<file path="src/rtl/ultrasonido_pkg.sv">
// Shared definitions for the ultrasonic sensor emulator and its measurement controller.
package ultrasonido_pkg;

  typedef enum logic [2:0] {
    IDLE,
    TRIG_HIGH,
    BURST,
    ECHO,
    HOLDOFF
  } state_t;

  localparam int CLK_HZ          = 50_000_000;
  localparam int CYCLES_PER_CM   = 2920;
  localparam int TRIG_MIN_CYCLES = 500;
  localparam int MAX_CM          = 400;

endpackage

</file>
<file path="src/rtl/ultrasonic_echo_responder_trigger_sync.sv">
// Two-flop synchronizer with registered rise/fall pulses aligned to the synchronized level.
module trigger_sync (
  input  logic clk,
  input  logic reset_n,
  input  logic async_i,
  output logic level_o,
  output logic rise_o,
  output logic fall_o
);

  logic s1_q, s2_q, rise_q, fall_q;

  // Edge pulses are formed from the stage pair so they assert on the same edge as level_o.
  always_ff @(posedge clk) begin
    if (!reset_n) begin
      s1_q   <= 1'b0;
      s2_q   <= 1'b0;
      rise_q <= 1'b0;
      fall_q <= 1'b0;
    end else begin
      s1_q   <= async_i;
      s2_q   <= s1_q;
      rise_q <= s1_q & ~s2_q;
      fall_q <= ~s1_q & s2_q;
    end
  end

  assign level_o = s2_q;
  assign rise_o  = rise_q;
  assign fall_o  = fall_q;

endmodule

</file>
<file path="src/rtl/ultrasonic_echo_responder.sv">
// Emulates the HC-SR04 sensor: validates the trigger width, waits the burst delay,
// then drives an echo whose width encodes the programmed distance.
module ultrasonic_echo_responder
  import ultrasonido_pkg::*;
#(
  parameter int MIN_TRIG_CYCLES = 500,
  parameter int BURST_CYCLES    = 10000,
  parameter int CYCLES_PER_CM   = 2920,
  parameter int MAX_CM          = 400,
  parameter int TIMEOUT_CYCLES  = 1900000,
  parameter int HOLDOFF_CYCLES  = 50000
) (
  input  logic       clk,
  input  logic       reset_n,
  input  logic       trigger,
  input  logic [8:0] distance_cm,
  output logic       echo,
  output logic       busy,
  output logic       trig_err,
  output logic       trig_ignored
);

  localparam int MAX_PROD = MAX_CM * CYCLES_PER_CM;
  localparam int MAX_A    = (MAX_PROD > TIMEOUT_CYCLES) ? MAX_PROD : TIMEOUT_CYCLES;
  localparam int MAX_B    = (MAX_A > BURST_CYCLES) ? MAX_A : BURST_CYCLES;
  localparam int MAX_C    = (MAX_B > HOLDOFF_CYCLES) ? MAX_B : HOLDOFF_CYCLES;
  localparam int CNT_W    = $clog2(MAX_C + 1);

  localparam logic [CNT_W-1:0] ONE        = CNT_W'(1);
  localparam logic [CNT_W-1:0] MIN_C      = CNT_W'(MIN_TRIG_CYCLES);
  localparam logic [CNT_W-1:0] BURST_LAST = CNT_W'(BURST_CYCLES - 1);
  localparam logic [CNT_W-1:0] HOLD_LAST  = CNT_W'(HOLDOFF_CYCLES - 1);
  localparam logic [CNT_W-1:0] TIMEOUT_L  = CNT_W'(TIMEOUT_CYCLES);
  localparam logic [CNT_W-1:0] CPCM       = CNT_W'(CYCLES_PER_CM);

  // Zero and beyond-range distances answer with the sensor's no-object pulse.
  function automatic logic [CNT_W-1:0] echo_len(input logic [8:0] cm);
    if (cm != 9'd0 && cm <= 9'(MAX_CM)) echo_len = CNT_W'(cm) * CPCM;
    else                                echo_len = TIMEOUT_L;
  endfunction

  logic ts, ts_rise, ts_fall;

  trigger_sync u_trigger_sync (
    .clk     (clk),
    .reset_n (reset_n),
    .async_i (trigger),
    .level_o (ts),
    .rise_o  (ts_rise),
    .fall_o  (ts_fall)
  );

  state_t           state_q, state_d;
  logic [CNT_W-1:0] cnt_q, cnt_d;
  logic             echo_q, echo_d, busy_q, busy_d;
  logic             err_q, err_d, ign_q, ign_d;
  logic             latch;
  logic [8:0]       cm_q;
  logic [CNT_W-1:0] len_q;

  always_ff @(posedge clk) begin
    if (!reset_n) begin
      state_q <= IDLE;
      cnt_q   <= '0;
      echo_q  <= 1'b0;
      busy_q  <= 1'b0;
      err_q   <= 1'b0;
      ign_q   <= 1'b0;
    end else begin
      state_q <= state_d;
      cnt_q   <= cnt_d;
      echo_q  <= echo_d;
      busy_q  <= busy_d;
      err_q   <= err_d;
      ign_q   <= ign_d;
    end
  end

  // Length is computed once, on the first BURST cycle, from the freshly latched distance.
  always_ff @(posedge clk) begin
    if (latch) cm_q <= distance_cm;
    if (state_q == BURST && cnt_q == '0) len_q <= echo_len(cm_q);
  end

  always_comb begin
    state_d = state_q;
    cnt_d   = cnt_q;
    echo_d  = echo_q;
    busy_d  = busy_q;
    err_d   = 1'b0;
    ign_d   = 1'b0;
    latch   = 1'b0;
    unique case (state_q)
      IDLE: begin
        if (ts_rise) begin
          state_d = TRIG_HIGH;
          cnt_d   = ONE;
        end
      end
      TRIG_HIGH: begin
        if (ts_fall) begin
          cnt_d = '0;
          if (cnt_q >= MIN_C) begin
            state_d = BURST;
            busy_d  = 1'b1;
            latch   = 1'b1;
          end else begin
            state_d = IDLE;
            err_d   = 1'b1;
          end
        end else if (ts && cnt_q < MIN_C) begin
          cnt_d = cnt_q + ONE;
        end
      end
      BURST: begin
        ign_d = ts_rise;
        if (cnt_q == BURST_LAST) begin
          state_d = ECHO;
          cnt_d   = '0;
          echo_d  = 1'b1;
        end else begin
          cnt_d = cnt_q + ONE;
        end
      end
      ECHO: begin
        ign_d = ts_rise;
        if (cnt_q == len_q - ONE) begin
          state_d = HOLDOFF;
          cnt_d   = '0;
          echo_d  = 1'b0;
        end else begin
          cnt_d = cnt_q + ONE;
        end
      end
      HOLDOFF: begin
        ign_d = ts_rise;
        if (cnt_q == HOLD_LAST) begin
          state_d = IDLE;
          cnt_d   = '0;
          busy_d  = 1'b0;
        end else begin
          cnt_d = cnt_q + ONE;
        end
      end
      default: state_d = IDLE;
    endcase
  end

  assign echo         = echo_q;
  assign busy         = busy_q;
  assign trig_err     = err_q;
  assign trig_ignored = ign_q;

endmodule

</file>
<file path="config.mk">
export PLATFORM = asap7
export DESIGN_NAME = ultrasonic_echo_responder
export DESIGN_NICKNAME = d
export VERILOG_FILES = /design/src/rtl/ultrasonido_pkg.sv /design/src/rtl/ultrasonic_echo_responder_trigger_sync.sv /design/src/rtl/ultrasonic_echo_responder.sv
export SDC_FILE = /design/constraint.sdc
export NUM_CORES = 1
export LEC_CHECK = 0
export BUFFER_PORTS_ARGS = -buffer_cell BUFx2_ASAP7_75t_R
export CORE_UTILIZATION = 55
export CORNER = TC
export CTS_BUF_LIST = BUFx2_ASAP7_75t_R
export DETAILED_ROUTE_END_ITERATION = 10
export HOLD_SLACK_MARGIN = 6.0
export PLACE_DENSITY = 0.74
export SYNTH_ARGS = -nofsm -noshare
export SYNTH_HDL_FRONTEND = slang
export SYNTH_SLANG_ARGS = --single-unit
</file>
<file path="constraint.sdc">
# times in ps, capacitances in fF
create_clock -name clk -period 1500 [get_ports clk]
set_input_delay 150 -clock clk [delete_from_list [all_inputs] [get_ports clk]]
set_output_delay 150 -clock clk [all_outputs]
set_load 10 [all_outputs]
</file>
==> Word-level counts from Yosys, hierarchy flattened <==
Index checks and enable logic that the tools add are counted.
W data, S select, Z words.
{ "totals": {"register_bits": 62, "wordCells": 78, "out_inout_bits": 4} }
{ "op_classes": {"muxes": 25, "reduce_logical": 16, "n_addsub": 2, "eq_ne": 14, "order_cmp": 3, "n_bitwise": 4, "multipliers": 1} }
{ "ops": {"columns": ["operator", "count"], "rows": [
  ["$mux W21", 6],
  ["$pmux W21 S5", 1],
  ["$add A21 B1 Y21 const B", 1],
  ["$eq A21 B14 Y1 const B", 1],
  ["$eq A21 B16 Y1 const B", 1],
  ["$eq A21 B21 Y1", 1],
  ["$ge A21 B9 Y1 const B", 1],
  ["$logic_not A21 Y1", 1],
  ["$lt A21 B9 Y1 const B", 1],
  ["$sub A21 B1 Y21 const B", 1],
  ["$mul A9 B9 Y18 const B", 1],
  ["$mux W3", 5],
  ["$pmux W3 S5", 1],
  ["$le A9 B9 Y1 const B", 1],
  ["$mux W1", 9],
  ["$reduce_and A3 Y1", 3],
  ["$reduce_bool A9 Y1", 1],
  ["$eq A3 B2 Y1 const B", 2],
  ["$ne A2 B1 Y1 const B", 3],
  ["$ne A2 B2 Y1 const B", 3],
  ["$reduce_and A5 Y1", 1],
  ["$reduce_bool A5 Y1", 1],
  ["$pmux W1 S2", 2],
  ["$reduce_and A4 Y1", 1],
  ["other kinds (11)", 16]
]} }

==> Longest topological paths before layout <==
Gate-level depths: netlist of the first run.
{ "depth": {"depth_word": 5, "mapped_depth": 17, "depth_no_buf": 15} }

==> By module <==
From an unflattened synthesis of the first run, not the netlist that was laid out.
{ "unflattened": {"hier_cells": 657, "hier_area_um2": 78.572} }
{ "modules_own_cells": {"columns": ["mod", "cells_each", "area_each_um2", "seq_area_each_um2", "instances"], "rows": [
  ["ultrasonic_echo_responder", 645, 76.822, 16.038, 1],
  ["trigger_sync", 12, 1.750, 1.166, 1]
]} }

==> Worst setup path before layout of the first run <==
OpenSTA, ideal clock, no wires.
{ "synth_timing": {"kind": "register to register", "start": "reg cm_q[4]", "end": "reg len_q[19]", "arrival_ps": 676.7, "path_buffers": 3, "synth_period_minus_slack_ps": 682.6, "stages_incl_launch_ff": 18, "path_slack_ps": 817.4, "required_time_ps": 1494.1, "cell_sequence": "DFFHQNx1 > BUFx2 > BUFx2 > OR2x2 > BUFx2 > INVx1 > FAx1 > FAx1 > FAx1 > OR2x2 > MAJx2 > MAJx2 > OAI21x1 > AOI21x1 > OA211x2 > OR5x1 > OA211x2 > OA22x2"} }
{ "synth_via": {"elab_chain_cells": 2, "word_cells_on_any_way": 4, "classes_between": "mul: 1; order compare: 1; reduce/logical: 2"} }
{ "synth_lines": {"columns": ["item", "line_no", "rtl"], "rows": [
  ["from (decl)", "ultrasonic_echo_responder.sv:58", "logic [8:0] cm_q;"],
  ["from (signal assigned)", "ultrasonic_echo_responder.sv:81", "if (latch) cm_q <= distance_cm;"],
  ["branches (longest 2 deep; another with $mul A9 B9 Y18)", null, null],
  ["to (signal assigned)", "ultrasonic_echo_responder.sv:82", "if (state_q == BURST && cnt_q == '0) len_q <= echo_len(cm_q);"],
  ["to (decl)", "ultrasonic_echo_responder.sv:59", "logic [CNT_W-1:0] len_q;"]
]} }
Parallel ways; which one is timed is not known.
A chain may end at the register's enable or synchronous reset.

==> Worst setup path in the final report of the first run <==
{ "layout_timing": {"start": "reg cm_q[5]", "end": "reg len_q[19]"} }
Same word-level chain as after synthesis.

==> results of run 1 <==
routing by layer:
layer,share of wire (%),up-vias,routed length [um]
M1,-,2250,-
M2,40,3095,562
M3,50,257,717
M4,8.4,27,120
M5,1.5,2,22
M6,0,0,0
M7,0,-,0
cell families after synthesis:
family / Yosys count
simple gates: 233
compound gates: 154
flops: 59
buf+inv: 119
fa+ha+maj: 31
xor+xnor: 71
placed cells by master (no fill, tap or decap):
master	n
NAND3x1	7
OR2x2	17
AO221x1	6
OA221x2	1
FAx1	15
AOI21x1	9
AOI211x1	5
NAND2x1	43
AO22x1	4
INVx4	1
AOI22x1	2
INVx2	1
BUFx2	25
OA21x2	39
OAI22x1	7
AND2x2	26
INVx1	78
OR3x1	23
AND3x1	39
OR4x1	11
AO31x2	3
OA22x2	2
NOR3x1	3
OR5x1	7
AO21x1	48
MAJx2	16
AO32x1	3
NOR2x1	24
AND5x1	10
INVx3	2
INVx5	2
XNOR2x2	48
OAI21x1	4
OA211x2	21
AND4x1	23
XOR2x2	23
DFFHQNx1	59
state kept, by name (all words and copies together) (netlist names):
name / cells
u_trigger_sync.s1_q: 1
trig_err: 1
len_q: 18
busy: 1
cm_q: 9
echo: 1
u_trigger_sync.rise_o: 1
u_trigger_sync.fall_o: 1
cnt_q: 21
state_q: 3
trig_ignored: 1
u_trigger_sync.level_o: 1
power by group through the flow:
| stage | combinational (mW) | sequential (mW) | clock [mW] |
|---|---|---|---|
| 2_1_floorplan | 0.00342 | 0.0487 | 0 |
| 3_3_place_gp | 0.00384 | 0.0489 | 0 |
| 3_5_place_dp | 0.00389 | 0.0489 | 0 |
| 4_1_cts | 0.00390 | 0.0468 | 0.0280 |
| 5_1_grt | 0.00407 | 0.0468 | 0.0295 |
| 6_report | 0.00391 | 0.0468 | 0.0274 |
layout make-up:
| type | count | area [sq um] | share of cell area (%) |
|---|---|---|---|
| multi-input cells | 489 | 55.96 | 68.70 |
| flip-flops and latches | 59 | 17.20 | 21.12 |
| inverters | 78 | 3.412 | 4.188 |
| well taps | 88 | 2.566 | 3.150 |
| repair buffers | 15 | 1.094 | 1.342 |
| clock buffers | 10 | 0.7290 | 0.8949 |
| clock inverters | 6 | 0.4957 | 0.6086 |
critical path, stage by stage, from the launching register on:
cell and delay (ps):
DFFHQNx1 134, NOR2x1 65, FAx1 71, FAx1 78
FAx1 104, OR2x2 40, MAJx2 31, MAJx2 29
OAI21x1 21, AOI21x1 14, OA211x2 35, OR5x1 44
OA211x2 36, OA22x2 26
final timing paths:
path         cells after the start                          endpoint                           start  slack (ps)
max                             13           len_q[19]$_SDFFCE_PN1P_               cm_q[5]$_DFFE_PP_         764
min                              1  u_trigger_sync.fall_o$_SDFF_PN0_  u_trigger_sync.s1_q$_SDFF_PN0_          54
max reg2reg                     13           len_q[19]$_SDFFCE_PN1P_               cm_q[5]$_DFFE_PP_         764
min reg2reg                      1  u_trigger_sync.fall_o$_SDFF_PN0_  u_trigger_sync.s1_q$_SDFF_PN0_          54
through the flow:
step | power (mW) | std cells | utilization [%] | cell area (sq um) | hold WS, ps
finish | 0.07813 | 745 | 57.20 | 81.46 | 54.26
global route | 0.08039 | 745 | 57.20 | 81.46 | 55.86
CTS | 0.07865 | 745 | 57.20 | 81.46 | 54.15
detailed placement | 0.05276 | 729 | 56.34 | 80.23 | 55.30
global placement | 0.05270 | 729 | 56.34 | 80.23 | 53.83
floorplan | 0.05208 | 667 | - | 79.68 | 52.94
==> results.toml, run 1 <==
[place]
dp_hpwl_um = 1115
numPortBuffers = 15
dp_slack_ps = 772.7
gp_congestion = 0.5492

[grt]
track_usage_pct = 9.179
first_global_vias = 5231
use_m2_pct = 21.25
gr-total-overflow = 0
grt_pass1_wl_um = 2384
grtUsagem3_pct = 18.75
gr-max-usage-layer = "M2"
grt_max_degree = 33
grt_use_m4_pct = 2.257

[run_status]
status = "finished clean"

[logic_synthesis]
yosysTopAreaCellShare_pct = 21.59
synthXorXnorAreaFrac_pct = 14.29
yosysMostFrequentCell = "INVx1"
synthCells = 667
synthesis.area_sq_um = 79.68
synth_comb_area_leader = "simple AND/OR/NAND/NOR gates"
avgSynthCellArea_sq_um = 0.1195
synth_largest_area_cell = "DFFHQNx1"
ys_seq_area_share_pct = 21.59
synthSimpleGateAreaFrac_pct = 27.74
synth_compound_area_share_pct = 21.72
synth_adder_area_share_pct = 6.478
ys.warnings.count = 1
async_flop_share_pct = 0
yosysUniqueCellTypes = 35
synthTopCellsByCount = "78 x INVx1, 59 x DFFHQNx1, 48 x AO21x1, 48 x XNOR2x2, 43 x NAND2x1"
syn_nets = 694
synth_area_leaders = "DFFHQNx1 22%, XNOR2x2 9.7%, AO21x1 5.3%, OA21x2 5.0%, NAND2x1 4.7%"
ys_ff_latch = 59
ys_dominant_reg_cell = "DFFHQNx1"

[critical_path]
worstPathArrival_ps = 798
critPathMaxFanout = 24
endpoint_kind = "flop"
critPathKind = "flop to flop"
critical_path_required_ps = 1562
start_kind = "flop"

[floorplan]
io_pins = 16
core-area_sq_um = 142.4
fp.dieW_um = 14.04
die_area_sq_um = 197.0
rows = 44
start_util_pct = 55.95
die_h_um = 14.04

[cells_and_area]
syn2layout_area_growth_pct = 2.232
drive_gt1_share_pct = 34.55
nets = 679
diodes = 0
fillerInstances = 774

[routing]
drtPass1Iterations = 4
post-route-drc-count = 0
initialDrtViolationCount = 194
vias = 5631
wl_um = 1422
viasPerCell = 7.558
wl_per_cell_um = 1.909
ant_nets = 0

[cts]
postCtsSetupBuffers = 0
clock_sinks = 59
htreeDepth = 3
insertion_delay_ps = 66
tritoncts = "done"
numCtsBuffers = 9
max-clock-path-buffers = 2
postCtsHoldBufs = 0
clk_pin_slew_ps = 35
cts_resized = 0
cts-root-buf = "BUFx2"

[power_and_ir_drop]
vdd_drop_max_uv = 358.5
clkPwrFrac_pct = 35.1
p_sw_share_pct = 27.09
p_sw_mw = 0.02116
power_density_mw_per_mm2 = 959.1
p_comb_share_pct = 5.0
pwr-share-seq_pct = 59.9
power.leakage_nw = 86.16
p_int_mw = 0.05688

[worst_hold_path]
min_path_type = "flop to flop"

[timing]
setup_viol = 0
min_period_ps = 735.7
fin_tns_setup_ps = 0
fmax_mhz = 1359
finClkSkew_ps = 6.495
hold_violations = 0
period_share_pct = 49.05
tightestPinTransition_ps = 187.0
fin_ws_ps = 764.3
max_slew_margin_pct = 41.56
slew_viol_final = 0
rsz0062_at_grt = "no"

[job]
cap_violations = 0
Note: power is estimated with default switching activity, not from simulation.
==> run 2, diff against run 1 <==
--- a/config.mk
+++ b/config.mk
@@ -11,7 +11,7 @@
 export CTS_BUF_LIST = BUFx2_ASAP7_75t_R
 export DETAILED_ROUTE_END_ITERATION = 10
 export HOLD_SLACK_MARGIN = 6.0
-export PLACE_DENSITY = 0.74
+export PLACE_DENSITY = 0.77
 export SYNTH_ARGS = -nofsm -noshare
 export SYNTH_HDL_FRONTEND = slang
 export SYNTH_SLANG_ARGS = --single-unit
==> constraint.sdc (replaced) <==
# times in ps, capacitances in fF
create_clock -name clk -period 631 [get_ports clk]
set_input_delay 63.1 -clock clk [delete_from_list [all_inputs] [get_ports clk]]
set_output_delay 63.1 -clock clk [all_outputs]
set_load 10 [all_outputs]
==> results.toml, run 2 (same netlist as run 1, synthesis figures left out) <==
[timing]
finClkSkew_ps = 7.450
fin_tns_setup_ps = 0
slew_viol_final = 0
tightestPinTransition_ps = 167.0
hold_slack_ps = 15.01
min_period_ps = 613.5
rsz0062_at_grt = "yes"
max_slew_margin_pct = 47.80
period_share_pct = 97.23
setup_viol = 0
fmax_mhz = 1630
hold_violations = 0

[routing]
drtPass1Iterations = 4
wl_um = 1450
wl_m4_um = 121
wl_per_cell_um = 1.852
initialDrtViolationCount = 113
post-route-drc-count = 0
viasPerCell = 7.470
m2_length_um = 553
vias = 5849
ant_nets = 0
wl_m3_um = 751

[critical_path]
cp_common_cell = "FAx1"
crit_path_end = "len_q[17]$_SDFFCE_PN0P_"
start_kind = "flop"
rrSetupSlack_ps = 17
endpoint_kind = "flop"
slowest_stage = "FAx1"
rr_worst_depth = 15
worst-path-buf-inv = 3
critPathMaxFanout = 4
worst-path-stages = 15
crit_start = "cm_q[5]$_DFFE_PP_"
critPathKind = "flop to flop"
cp_slowest_stage_delay_ps = 75
critical_path_required_ps = 679
reg2reg_from = "cm_q[5]$_DFFE_PP_"
reg2reg_to = "len_q[17]$_SDFFCE_PN0P_"
worstPathArrival_ps = 662
crit_chain = "BUFx3 -> XNOR2x2 -> FAx1 -> FAx1 -> INVx1 -> FAx1 -> BUFx3 -> XOR2x2 -> AND4x1 -> AND3x1 -> OR2x2 -> OA21x2 -> MAJx2 -> XNOR2x2 -> OAI22x1"
cp_top_family = "adder cells"

[cts]
tritoncts = "done"
max-clock-path-buffers = 2
cts-root-buf = "BUFx2"
clock_sinks = 59
insertion_delay_ps = 66
htreeDepth = 3
numCtsBuffers = 9
clk_pin_slew_ps = 34

[power_and_ir_drop]
power.leakage_nw = 94.34
vdd_drop_max_uv = 720.3
total_power_mw = 0.1842
power_density_mw_per_mm2 = 2169

[floorplan]
io_pins = 16
start_util_pct = 55.95
die_h_um = 14.04
fp.dieW_um = 14.04
rows = 44
die_area_sq_um = 197.0
core-area_sq_um = 142.4

[cells_and_area]
largestRegisters = "cnt_q (21), len_q (18), cm_q (9)"
largest_reg_flops = 21
syn2layout_area_growth_pct = 6.569
layout_common_cells = "76 x INVx1, 58 x DFFHQNx1, 48 x XNOR2x2, 48 x AO21x1, 43 x NAND2x1"
drive_gt1_share_pct = 38.71
nets = 717
layout_commonest_cell = "INVx1"
diodes = 0
post-route-util_pct = 59.62
top_register = "cnt_q"

[grt]
grt_max_degree = 33
track_usage_pct = 9.271
gr-total-overflow = 0
grt_pass1_wl_um = 2408
first_global_vias = 5275

[place]
dp_hpwl_um = 1139
gp_congestion = 0.5453
numPortBuffers = 15

[worst_hold_path]
min_path_type = "input pin to flop"

[run_status]
status = "finished clean"

[job]
cap_violations = 0
==> run 2: cell count changes in the layout (fill, tap and decap cells not counted), sizes merged <==
| cell | delta |
|---|---|
| BUF | +39 |
| INV | -1 |
==> run 2: worst min-delay path by stage <==
stage                                         from                          endpoint  cells past startpoint
floorplan           u_trigger_sync.s1_q$_SDFF_PN0_  u_trigger_sync.fall_o$_SDFF_PN0_                      1
global placement    u_trigger_sync.s1_q$_SDFF_PN0_  u_trigger_sync.fall_o$_SDFF_PN0_                      1
detailed placement  u_trigger_sync.s1_q$_SDFF_PN0_  u_trigger_sync.fall_o$_SDFF_PN0_                      1
CTS                                        trigger    u_trigger_sync.s1_q$_SDFF_PN0_                      2
global route                        distance_cm[1]                 cm_q[1]$_DFFE_PP_                      2
finish                              distance_cm[1]                 cm_q[1]$_DFFE_PP_                      2
==> run 2: cell type report <==
cell class              instances  area (sq um)
clock inverters                 5        0.3645
clock buffers                  11        0.8019
multi-input cells             489         56.02
well taps                      88         2.566
fillers                       733         57.50
inverters                      78         3.485
flip-flops and latches         59         17.22
repair buffers                 53         4.461
==> run 2: per-layer routing <==
metal | vias to the layer above | track usage [%] | share of wire [%]
M7 | - | 0 | 0
M6 | 0 | 0 | 0
M4 | 25 | 2.053 | 8.3
M3 | 268 | 18.95 | 52
M1 | 2326 | - | -
M5 | 0 | 2.165 | 1.6
M2 | 3230 | 21.58 | 38
==> run 2: repair_timing <==
item,4_1_cts,5_1_grt
hold buffers,0,1
resized for setup,1,2
endpoints found under the setup margin,3,4
setup buffers,6,12
hold endpoints to repair,0,1
pin swaps,7,14
==> run 2: stage by stage <==
step	worst slack [ps]	instances	area, sq um
2_1_floorplan	-3.538	667	80.34
3_3_place_gp	-5.995	748	82.01
3_5_place_dp	-16.56	748	82.01
4_1_cts	0.1697	770	83.72
5_1_grt	-10.44	783	84.91
6_report	17.49	783	84.91
==> run 2: power breakdown <==
part | switching [mW] | leakage, nW | internal, mW
combinational | 0.00463 | 80.3 | 0.00480
sequential | 0.000894 | 12.9 | 0.110
clock | 0.0433 | 1.13 | 0.0202
==> run 3, diff against run 2 <==
--- a/config.mk
+++ b/config.mk
@@ -5,13 +5,14 @@
 export SDC_FILE = /design/constraint.sdc
 export NUM_CORES = 1
 export LEC_CHECK = 0
-export BUFFER_PORTS_ARGS = -buffer_cell BUFx2_ASAP7_75t_R
+export BUFFER_PORTS_ARGS = -buffer_cell BUFx3_ASAP7_75t_R
+export CORE_ASPECT_RATIO = 1.1
 export CORE_UTILIZATION = 55
 export CORNER = TC
 export CTS_BUF_LIST = BUFx2_ASAP7_75t_R
 export DETAILED_ROUTE_END_ITERATION = 10
 export HOLD_SLACK_MARGIN = 6.0
-export PLACE_DENSITY = 0.77
+export PLACE_DENSITY = 0.74
 export SYNTH_ARGS = -nofsm -noshare
 export SYNTH_HDL_FRONTEND = slang
 export SYNTH_SLANG_ARGS = --single-unit
==> constraint.sdc (replaced) <==
# times in ps, capacitances in fF
create_clock -name clk -period 730 [get_ports clk]
set_input_delay 73 -clock clk [delete_from_list [all_inputs] [get_ports clk]]
set_output_delay 73 -clock clk [all_outputs]
set_load 10 [all_outputs]
==> results.toml, run 3 (same netlist as run 1, synthesis figures left out) <==
[critical_path]
critical_path_required_ps = 793
critPathMaxFanout = 12
rr_worst_depth = 13
start_kind = "flop"
rrSetupSlack_ps = 46
worstPathArrival_ps = 747
critPathKind = "flop to flop"
endpoint_kind = "flop"
reg2reg_to = "len_q[19]$_SDFFCE_PN1P_"
reg2reg_from = "cm_q[5]$_DFFE_PP_"

[timing]
fin_tns_setup_ps = 0
max_slew_margin_pct = 41.49
rsz0062_at_grt = "no"
finClkSkew_ps = 6.171
hold_violations = 0
min_period_ps = 684.0
fmax_mhz = 1462
tightestPinTransition_ps = 187.2
setup_viol = 0
period_share_pct = 93.69
slew_viol_final = 0
hold_slack_ps = 19.96

[grt]
grt_pass1_wl_um = 2437
use_m2_pct = 20.07
first_global_vias = 5306
grt_use_m4_pct = 2.013
track_usage_pct = 9.524
gr-max-usage-layer = "M3"
grtUsagem3_pct = 21.29
grt_max_degree = 33
gr-total-overflow = 0

[cts]
tritoncts = "done"
postCtsSetupBuffers = 0
max-clock-path-buffers = 2
insertion_delay_ps = 66
cts_resized = 0
htreeDepth = 3
clock_sinks = 59
postCtsHoldBufs = 0
clk_pin_slew_ps = 32
cts-root-buf = "BUFx2"
numCtsBuffers = 9

[cells_and_area]
syn2layout_area_growth_pct = 3.586
layout_commonest_cell = "INVx1"
diodes = 0
layout_common_cells = "78 x INVx1, 59 x DFFHQNx1, 48 x XNOR2x2, 48 x AO21x1, 43 x NAND2x1"
top_register = "cnt_q"
largest_reg_flops = 21
nets = 689
largestRegisters = "cnt_q (21), len_q (18), cm_q (9)"
drive_gt1_share_pct = 35.44

[floorplan]
fp.dieW_um = 13.48
rows = 46
die_h_um = 14.62
start_util_pct = 56.04
io_pins = 16
die_area_sq_um = 197.1
core-area_sq_um = 142.2

[routing]
vias = 5759
wl_um = 1479
viasPerCell = 7.598
wl_per_cell_um = 1.951
post-route-drc-count = 0
initialDrtViolationCount = 140
drtPass1Iterations = 4
ant_nets = 0

[power_and_ir_drop]
power_density_mw_per_mm2 = 1915
vdd_drop_max_uv = 614.2
power.leakage_nw = 88.71

[job]
cap_violations = 0

[place]
numPortBuffers = 15
dp_hpwl_um = 1172
gp_congestion = 0.5364

[worst_hold_path]
min_path_cells = 2
hp-start = "trigger"
min_to = "u_trigger_sync.s1_q$_SDFF_PN0_"
min_path_type = "input pin to flop"

[run_status]
status = "finished clean"
==> run 3: cell count changes in the layout (fill, tap and decap cells not counted) <==
| cell | previous run | this run |
|---|---|---|
| NOR2x1 | 23 | 24 |
| BUFx6f | 1 | 0 |
| NOR2x2 | 1 | 0 |
| INVx4 | 2 | 0 |
| BUFx3 | 36 | 25 |
| INVx3 | 1 | 2 |
| INVx2 | 3 | 2 |
| BUFx2 | 27 | 10 |
| DFFHQNx1 | 58 | 59 |
| INVx1 | 76 | 78 |
| DFFHQNx2 | 1 | 0 |
==> run 3: final cells by class <==
cell class	count	area [sq um]
Fill cell	737	59.65
Multi-Input combinational cell	489	55.96
Sequential cell	59	17.20
Inverter	78	3.412
Tap cell	92	2.683
Timing Repair Buffer	25	2.187
Clock buffer	10	0.7290
Clock inverter	5	0.3645
==> run 3: worst max path at each step <==
stage	start	to
after floorplan	cm_q[4]$_DFFE_PP_	len_q[19]$_SDFFCE_PN1P_
after global placement	cm_q[5]$_DFFE_PP_	len_q[17]$_SDFFCE_PN0P_
after detailed placement	cm_q[5]$_DFFE_PP_	len_q[17]$_SDFFCE_PN0P_
after CTS	cm_q[5]$_DFFE_PP_	len_q[19]$_SDFFCE_PN1P_
after global routing	cm_q[5]$_DFFE_PP_	len_q[19]$_SDFFCE_PN1P_
final	cm_q[5]$_DFFE_PP_	len_q[19]$_SDFFCE_PN1P_
==> run 3: metrics by stage <==
stage               util (%)  cell area (sq um)  setup WS, ps  power [mW]  instances
finish                 58.05              82.54         46.04      0.1581        758
global route           58.05              82.54         23.28      0.1628        758
CTS                    58.05              82.54         51.28      0.1590        758
detailed placement     57.28              81.44         53.55      0.1089        743
global placement       57.28              81.44         67.97      0.1088        743
floorplan                  -              79.68         47.40      0.1069        667
==> run 3: worst max-delay path: stages, from the launching register on <==
cell      delay [ps]
DFFHQNx1         100
NOR2x1            50
FAx1              69
FAx1              80
FAx1             104
OR2x2             40
MAJx2             31
MAJx2             29
OAI21x1           22
AOI21x1           14
OA211x2           35
OR5x1             44
OA211x2           36
OA22x2            26
==> run 3: where the power goes <==
part	internal [mW]	leakage, nW	total [mW]	switching, mW
clock	0.0163	1.07	0.0533	0.0370
combinational	0.00444	74.8	0.00855	0.00404
sequential	0.0954	12.8	0.0962	0.000859
==> run 3: metal layers <==
metal / share of wire, % / routed length [um]
M5: 1.6 / 24
M3: 55 / 810
M7: 0 / 0
M6: 0.20 / 3
M2: 37 / 544
M4: 6.6 / 97
